--- src/rtl/itch_msg_decoder_pkg.sv ---
// Shared types and constants for the MoldUDP64 / ITCH message decoder.
// Message layouts are packed MSB-first, so the type byte is the top field.
package itch_msg_decoder_pkg;

  localparam logic [7:0] ITCH_ADD  = 8'h41;
  localparam logic [7:0] ITCH_DEL  = 8'h44;
  localparam logic [7:0] ITCH_EXEC = 8'h45;

  localparam int ITCH_ADD_LEN  = 36;
  localparam int ITCH_DEL_LEN  = 19;
  localparam int ITCH_EXEC_LEN = 31;
  localparam int MOLD_HDR_LEN  = 20;

  typedef enum logic [1:0] {
    IDLE,
    MOLD_HDR,
    MSG_LEN,
    MSG_BODY
  } moldStateType;

  typedef struct packed {
    logic [7:0]  msgType;
    logic [15:0] locate;
    logic [15:0] trackNum;
    logic [47:0] timeStamp;
    logic [63:0] refNum;
    logic [7:0]  buySell;
    logic [31:0] shares;
    logic [63:0] stock;
    logic [31:0] price;
  } itchAddOrderType;

  typedef struct packed {
    logic [7:0]  msgType;
    logic [15:0] locate;
    logic [15:0] trackNum;
    logic [47:0] timeStamp;
    logic [63:0] refNum;
  } itchDeleteOrderType;

  typedef struct packed {
    logic [7:0]  msgType;
    logic [15:0] locate;
    logic [15:0] trackNum;
    logic [47:0] timeStamp;
    logic [63:0] refNum;
    logic [31:0] execShares;
    logic [63:0] matchNum;
  } itchOrderExecutedType;

  typedef struct packed {
    logic [79:0] session;
    logic [63:0] seqNum;
    logic [15:0] msgCount;
  } moldHeaderType;

  // Zero means "not a type this block decodes".
  function automatic logic [15:0] itchExpectedLen(input logic [7:0] msgType);
    case (msgType)
      ITCH_ADD:  return 16'(ITCH_ADD_LEN);
      ITCH_DEL:  return 16'(ITCH_DEL_LEN);
      ITCH_EXEC: return 16'(ITCH_EXEC_LEN);
      default:   return 16'd0;
    endcase
  endfunction

endpackage

--- src/rtl/itch_field_extract.sv ---
// Combinational field slicer: the newest byte sits in the capture LSB, so a
// message of length L occupies the low L bytes with its type byte on top.
module itch_field_extract
  import itch_msg_decoder_pkg::*;
#(
  parameter int MAX_MSG_BYTES = 36
) (
  input  logic [MAX_MSG_BYTES*8-1:0] capture,
  input  logic [7:0]                 msgType,
  output logic [7:0]                 fieldType,
  output logic [15:0]                locate,
  output logic [15:0]                trackNum,
  output logic [47:0]                timeStamp,
  output logic [63:0]                refNum,
  output logic [7:0]                 buySell,
  output logic [31:0]                shares,
  output logic [63:0]                stock,
  output logic [31:0]                price,
  output logic [63:0]                matchNum
);

  itchAddOrderType      addMsg;
  itchDeleteOrderType   delMsg;
  itchOrderExecutedType execMsg;

  assign addMsg  = capture[ITCH_ADD_LEN*8-1:0];
  assign delMsg  = capture[ITCH_DEL_LEN*8-1:0];
  assign execMsg = capture[ITCH_EXEC_LEN*8-1:0];

  always_comb begin
    fieldType = '0;
    locate    = '0;
    trackNum  = '0;
    timeStamp = '0;
    refNum    = '0;
    buySell   = '0;
    shares    = '0;
    stock     = '0;
    price     = '0;
    matchNum  = '0;
    case (msgType)
      ITCH_ADD: begin
        fieldType = addMsg.msgType;
        locate    = addMsg.locate;
        trackNum  = addMsg.trackNum;
        timeStamp = addMsg.timeStamp;
        refNum    = addMsg.refNum;
        buySell   = addMsg.buySell;
        shares    = addMsg.shares;
        stock     = addMsg.stock;
        price     = addMsg.price;
      end
      ITCH_DEL: begin
        fieldType = delMsg.msgType;
        locate    = delMsg.locate;
        trackNum  = delMsg.trackNum;
        timeStamp = delMsg.timeStamp;
        refNum    = delMsg.refNum;
      end
      ITCH_EXEC: begin
        fieldType = execMsg.msgType;
        locate    = execMsg.locate;
        trackNum  = execMsg.trackNum;
        timeStamp = execMsg.timeStamp;
        refNum    = execMsg.refNum;
        shares    = execMsg.execShares;
        matchNum  = execMsg.matchNum;
      end
      default: ;
    endcase
  end

endmodule

--- src/rtl/itch_msg_decoder.sv ---
// Walks MoldUDP64 framing on the UDP payload stream and decodes ITCH Add,
// Delete and Executed messages into registered fields with a one-cycle pulse.
module itch_msg_decoder
  import itch_msg_decoder_pkg::*;
#(
  parameter int MAX_MSG_BYTES = 36,
  parameter int LEN_W         = 16
) (
  input  logic         clk,
  input  logic         rstN,
  input  logic         dataValid,
  input  logic [7:0]   data,
  input  logic         sof,
  output logic         msgValid,
  output logic [7:0]   msgType,
  output logic [15:0]  locate,
  output logic [15:0]  trackNum,
  output logic [47:0]  timeStamp,
  output logic [63:0]  refNum,
  output logic [7:0]   buySell,
  output logic [31:0]  shares,
  output logic [63:0]  stock,
  output logic [31:0]  price,
  output logic [63:0]  matchNum,
  output logic [63:0]  seqNum,
  output logic         lenErr,
  output logic         truncErr,
  output moldStateType dbgState
);

  // Stream contract: a byte is consumed on every clock where dataValid=1;
  // there is no ready, so every state accepts a byte per cycle without stall.

  localparam logic [LEN_W-1:0] ONE = LEN_W'(1);

  moldStateType               state;
  logic [4:0]                 hdrCnt;
  logic                       lenPhase;
  logic [7:0]                 lenHi;
  logic [LEN_W-1:0]           msgRemain;
  logic [LEN_W-1:0]           bodyRemain;
  logic [LEN_W-1:0]           bodyLen;
  logic [LEN_W-1:0]           bodyCnt;
  logic [LEN_W-1:0]           msgIdx;
  logic [63:0]                seqBase;
  logic [MAX_MSG_BYTES*8-1:0] capture;
  logic [7:0]                 typeReg;

  logic                       firstBody;
  logic [7:0]                 curType;
  logic [LEN_W-1:0]           expLen;
  logic                       knownType;
  logic [LEN_W-1:0]           remainDec;
  logic [LEN_W-1:0]           lenNew;
  logic [LEN_W-1:0]           hdrCount;
  logic [MAX_MSG_BYTES*8-1:0] capNext;

  logic [7:0]  xType;
  logic [15:0] xLocate;
  logic [15:0] xTrack;
  logic [47:0] xTime;
  logic [63:0] xRef;
  logic [7:0]  xBuySell;
  logic [31:0] xShares;
  logic [63:0] xStock;
  logic [31:0] xPrice;
  logic [63:0] xMatch;

  assign dbgState = state;

  // The last body byte is still on the input bus, so extraction works on the
  // capture value it is about to become.
  always_comb begin
    firstBody = (bodyCnt == '0);
    curType   = firstBody ? data : typeReg;
    expLen    = LEN_W'(itchExpectedLen(curType));
    knownType = (expLen != '0);
    remainDec = (msgRemain != '0) ? msgRemain - ONE : '0;
    lenNew    = LEN_W'({lenHi, data});
    hdrCount  = LEN_W'({msgRemain[7:0], data});
    capNext   = (bodyCnt < LEN_W'(MAX_MSG_BYTES)) ?
                {capture[MAX_MSG_BYTES*8-9:0], data} : capture;
  end

  itch_field_extract #(.MAX_MSG_BYTES(MAX_MSG_BYTES)) u_extract (
    .capture   (capNext),
    .msgType   (curType),
    .fieldType (xType),
    .locate    (xLocate),
    .trackNum  (xTrack),
    .timeStamp (xTime),
    .refNum    (xRef),
    .buySell   (xBuySell),
    .shares    (xShares),
    .stock     (xStock),
    .price     (xPrice),
    .matchNum  (xMatch)
  );

  always_ff @(posedge clk or negedge rstN) begin
    if (!rstN) begin
      state      <= IDLE;
      hdrCnt     <= '0;
      lenPhase   <= 1'b0;
      lenHi      <= '0;
      msgRemain  <= '0;
      bodyRemain <= '0;
      bodyLen    <= '0;
      bodyCnt    <= '0;
      msgIdx     <= '0;
      seqBase    <= '0;
      capture    <= '0;
      typeReg    <= '0;
      msgValid   <= 1'b0;
      msgType    <= '0;
      locate     <= '0;
      trackNum   <= '0;
      timeStamp  <= '0;
      refNum     <= '0;
      buySell    <= '0;
      shares     <= '0;
      stock      <= '0;
      price      <= '0;
      matchNum   <= '0;
      seqNum     <= '0;
      lenErr     <= 1'b0;
      truncErr   <= 1'b0;
    end else begin
      msgValid <= 1'b0;
      lenErr   <= 1'b0;
      truncErr <= 1'b0;
      if (dataValid) begin
        if (sof) begin
          // A new frame always wins; whatever was open is abandoned.
          if (state != IDLE) truncErr <= 1'b1;
          state    <= MOLD_HDR;
          hdrCnt   <= 5'd1;
          msgIdx   <= '0;
          lenPhase <= 1'b0;
          bodyCnt  <= '0;
        end else begin
          case (state)
            IDLE: ;
            MOLD_HDR: begin
              hdrCnt <= hdrCnt + 5'd1;
              if (hdrCnt >= 5'd10 && hdrCnt <= 5'd17) seqBase <= {seqBase[55:0], data};
              if (hdrCnt == 5'd18) msgRemain <= LEN_W'(data);
              if (hdrCnt == 5'(MOLD_HDR_LEN - 1)) begin
                msgRemain <= hdrCount;
                lenPhase  <= 1'b0;
                state     <= (hdrCount == '0 || hdrCount == '1) ? IDLE : MSG_LEN;
              end
            end
            MSG_LEN: begin
              if (!lenPhase) begin
                lenHi    <= data;
                lenPhase <= 1'b1;
              end else begin
                lenPhase <= 1'b0;
                if (lenNew == '0) begin
                  msgRemain <= remainDec;
                  if (remainDec == '0) state <= IDLE;
                end else begin
                  bodyLen    <= lenNew;
                  bodyRemain <= lenNew;
                  bodyCnt    <= '0;
                  state      <= MSG_BODY;
                end
              end
            end
            MSG_BODY: begin
              capture    <= capNext;
              bodyRemain <= bodyRemain - ONE;
              bodyCnt    <= bodyCnt + ONE;
              if (firstBody) typeReg <= data;
              if (bodyRemain == ONE) begin
                if (knownType && bodyLen == expLen) begin
                  msgValid  <= 1'b1;
                  msgType   <= xType;
                  locate    <= xLocate;
                  trackNum  <= xTrack;
                  timeStamp <= xTime;
                  refNum    <= xRef;
                  buySell   <= xBuySell;
                  shares    <= xShares;
                  stock     <= xStock;
                  price     <= xPrice;
                  matchNum  <= xMatch;
                  seqNum    <= seqBase + 64'(msgIdx);
                end else if (knownType) begin
                  lenErr <= 1'b1;
                end
                msgIdx    <= msgIdx + ONE;
                msgRemain <= remainDec;
                bodyCnt   <= '0;
                lenPhase  <= 1'b0;
                state     <= (remainDec == '0) ? IDLE : MSG_LEN;
              end
            end
          endcase
        end
      end
    end
  end

endmodule
--- config.mk ---
export PLATFORM = asap7
export DESIGN_NAME = itch_msg_decoder
export DESIGN_NICKNAME = d
export VERILOG_FILES = /design/src/rtl/itch_msg_decoder_pkg.sv /design/src/rtl/itch_field_extract.sv /design/src/rtl/itch_msg_decoder.sv
export SDC_FILE = /design/constraint.sdc
export NUM_CORES = 2
export LEC_CHECK = 0
export ABC_AREA = 0
export CORE_MARGIN = 1
export CORE_UTILIZATION = 50
export CORNER = TC
export CTS_BUF_LIST = BUFx4_ASAP7_75t_R BUFx8_ASAP7_75t_R BUFx16f_ASAP7_75t_R
export CTS_CLUSTER_DIAMETER = 10
export CTS_CLUSTER_SIZE = 14
export DETAILED_ROUTE_END_ITERATION = 8
export DONT_BUFFER_PORTS = 1
export HOLD_SLACK_MARGIN = 12.0
export MAX_ROUTING_LAYER = M5
export PLACE_DENSITY = 0.68
export SYNTH_ARGS = -nofsm -noshare
export SYNTH_HDL_FRONTEND = slang
export SYNTH_SLANG_ARGS = --single-unit
--- constraint.sdc ---
# times in ps, capacitances in fF
create_clock -name clk -period 510 [get_ports clk]
set_input_delay 25.5 -clock clk [delete_from_list [all_inputs] [get_ports clk]]
set_output_delay 25.5 -clock clk [all_outputs]
set_load 1 [all_outputs]
==> metrics.csv <==
metric,value,unit
fmax,1970,MHz
fin_util,55.3,%
initial_core_util,50.3,%
final_cells,6183,
clkSinkCount,875,
post_dp_cell_area,751,sq um
dp_cells,6017,
core,1410,sq um
postRouteAntennaNets,0,
leakagePower,631,nW
root_buffer,BUFx8,
ys_top_cells_by_area,"DFFASRHQNx1 (47%), OA21x2 (9.5%), AO21x1 (7.7%)",
area_delta_synth_final,9.87,%
drtIter0Drc,1419,
status,finished with violations,
cp_slowest_stage_delay,64,ps
synth_flop_cell,DFFASRHQNx1,
grt_max_degree,152,
yosysTopAreaCell,DFFASRHQNx1,
relSlewSlack,-0.705,%
clock_latency,109,ps
rows,139,
die_w,39.7,microns
period_share,99.5,%
grt_first_pass_wirelength,28100,microns
arrival,590,ps
drc,0,
synthCells,5016,
hold_viol,0,
tightest_slew,322,ps
cts.path.max_buffers,3,
num_io_pins,433,
die_h,39.7,microns
max-cap-violations,0,
ys_seq_area_share,46.6,%
syn_area,712,sq um
routabilityCongestion,0.689,
drive_above_1_share,29.5,%
dp_hpwl,13900,microns
routed_wirelength,19700,microns
port_buffers,0,
final_nets,5840,
critPathTopFamily,simple AND/OR/NAND/NOR gates,
fill_cells,7387,
post_drt_via_cell_ratio,8.25,
grt_util_all_layers,18.9,%
postSynthAreaPerCell,0.142,sq um
numCtsBuffers,73,
drv_slew,10,
vias,51000,
ir_worst_vdd,4.81,mV
crit_required,593,ps
path_class,reg -> reg,
die_area,1580,sq um
yosys.area.top_type_share,46.6,%
hold_class,in -> reg,
violations,max-slew violations,
fin_area,782,sq um
n_antenna_cell,0,
ctsHtreeMaxLevel,3,
whs,23.9,ps
cts_tree,built,
path_clk_slew,14,ps
worst_setup_path_start_kind,register,
dr.pass1.iters,8,
synth_async_sr_flop_share,100,%
fin_crit,507,ps
endpoint_kind,register,
synth.distinct_cells,43,
finalClockSkew,13.5,ps
power,0.00768,W
critical-path-slowest-cell,DFFASRHQNx1,
routedWlPerCell,3.18,microns
yosysWarnings,1,
grt_pass1_vias,43700,
grt_overflow,0,
crit_path_max_fanout,60,
path_cells,"AND4x2, AND3x4, AO21x1, NAND2x2, OA21x2, OR5x1, OR4x1, BUFx6f, INVx11, BUFx6f, OA21x2",
synth_seq_cells,875,
setup_viol,0,
p_per_area,9830,nW/um^2
worst-path-buf-inv,3,
==> metal layers <==
| metal | global-route usage (%) | up-vias | routed length, microns |
|---|---|---|---|
| M7 | - | - | 0 |
| M4 | 6.95 | 543 | 3070 |
| M1 | - | 17500 | - |
| M6 | - | 0 | 0 |
| M5 | 3.08 | 0 | 654 |
| M3 | 28.5 | 3930 | 9410 |
| M2 | 33.2 | 29100 | 6550 |
==> tightest hold or removal path, stage by stage <==
cell and delay (ps):
BUFx2 15, BUFx2 17, BUFx2 26, BUFx2 35
AO21x1 26
==> final timing paths <==
check / slack [ps] / cells after the start / startpoint / end
worst max-delay path: 3 / 11 / bodyCnt[7] / matchNum[45]
worst min-delay path: 24 / 5 / data[2] / capture[2]
worst max register to register: 3 / 11 / bodyCnt[7] / matchNum[45]
worst min register to register: 57 / 1 / bodyLen[13] / bodyLen[13]
max in group asynchronous: 275 / 8 / rstN / matchNum[59]
min in group asynchronous: 45 / 6 / rstN / msgRemain[10]
==> sequential cells by signal (all words and copies together) (netlist names), 5 cells and up <==
signal	cells
bodyCnt	16
bodyLen	16
bodyRemain	16
buySell	8
capture	288
hdrCnt	5
lenHi	8
locate	16
matchNum	64
msgIdx	16
msgRemain	16
msgType	8
price	32
refNum	64
seqBase	64
seqNum	64
shares	32
stock	64
timeStamp	48
trackNum	16
typeReg	8
==> layout make-up <==
type	count	area [sq um]	area share, %
flip-flops and latches	875	332	42.4
multi-input cells	3250	327	41.9
clock inverters	7	0.787	0.101
well taps	348	10.1	1.30
clock buffers	76	22.8	2.92
repair buffers	267	29.3	3.75
tie cells	875	38.3	4.90
inverters	485	21.4	2.73
==> cells by family (layout without fill, tap and decap cells) <==
kind of cell | Yosys count | in the layout | share of synthesized area [%]
other | 1 | 875 | 0.00615
flip-flops | 875 | 875 | 46.6
AND/OR/NAND/NOR | 1219 | 1219 | 15.2
AO/OA/AOI/OAI | 1930 | 1930 | 28.5
adder cells (fa/ha/maj) | 15 | 15 | 0.287
XOR/XNOR | 86 | 86 | 1.94
buffers and inverters | 890 | 835 | 7.38
==> layout by cell type, fill, tap and decap left out, types with 76 or more instances in the layout <==
cell type	Yosys	routed
AO21x1	627	626
BUFx3	72	111
AND2x2	456	456
NAND2x1	347	347
TIEHIx1	1	875
OA21x2	664	664
DFFASRHQNx1	875	875
AO22x1	96	96
BUFx2	319	76
NOR2x1	151	151
AOI21x1	323	323
INVx1	484	484
==> stage by stage <==
step | worst slack [ps] | TNS, ps
floorplan | 42.0 | 0
global placement | 19.3 | 0
detailed placement | 13.3 | 0
CTS | 6.41 | 0
global route | -0.703 | -1.02
finish | 2.54 | 0
==> synthesized netlist by cell type (2+ instances only) <==
library cell  number
DFFASRHQNx1      875
OA21x2           664
AO21x1           627
INVx1            484
AND2x2           456
NAND2x1          347
AOI21x1          323
BUFx2            319
NOR2x1           151
AO22x1            96
BUFx3             72
AND3x1            70
OR2x2             62
AO221x1           60
OA211x2           59
XOR2x2            59
OR3x1             56
OR4x1             35
OAI21x1           34
XNOR2x2           27
AND4x1            22
AO32x1            19
OAI22x1           16
MAJx2             14
BUFx4f            11
OA22x2             9
OR5x1              8
AO31x2             6
AO211x2            5
AND5x1             4
AOI22x1            4
NAND3x1            4
AOI211x1           3
BUFx6f             3
AO222x2            2
NOR3x1             2
OA31x2             2
==> power by group <==
part	switching, W	total (W)	internal, W	leakage, nW
logic	0.00167	0.00324	0.00157	445
registers	0.000498	0.00272	0.00222	149
clock network	0.000771	0.00172	0.000954	37.1
==> repair_timing <==
| item | in CTS | in global routing |
|---|---|---|
| hold endpoints to repair | 1010 | 0 |
| hold buffers | 77 | 0 |
| setup buffers | 0 | 4 |
| setup endpoints to repair | 0 | 276 |
(Power assumes the default switching activity.)
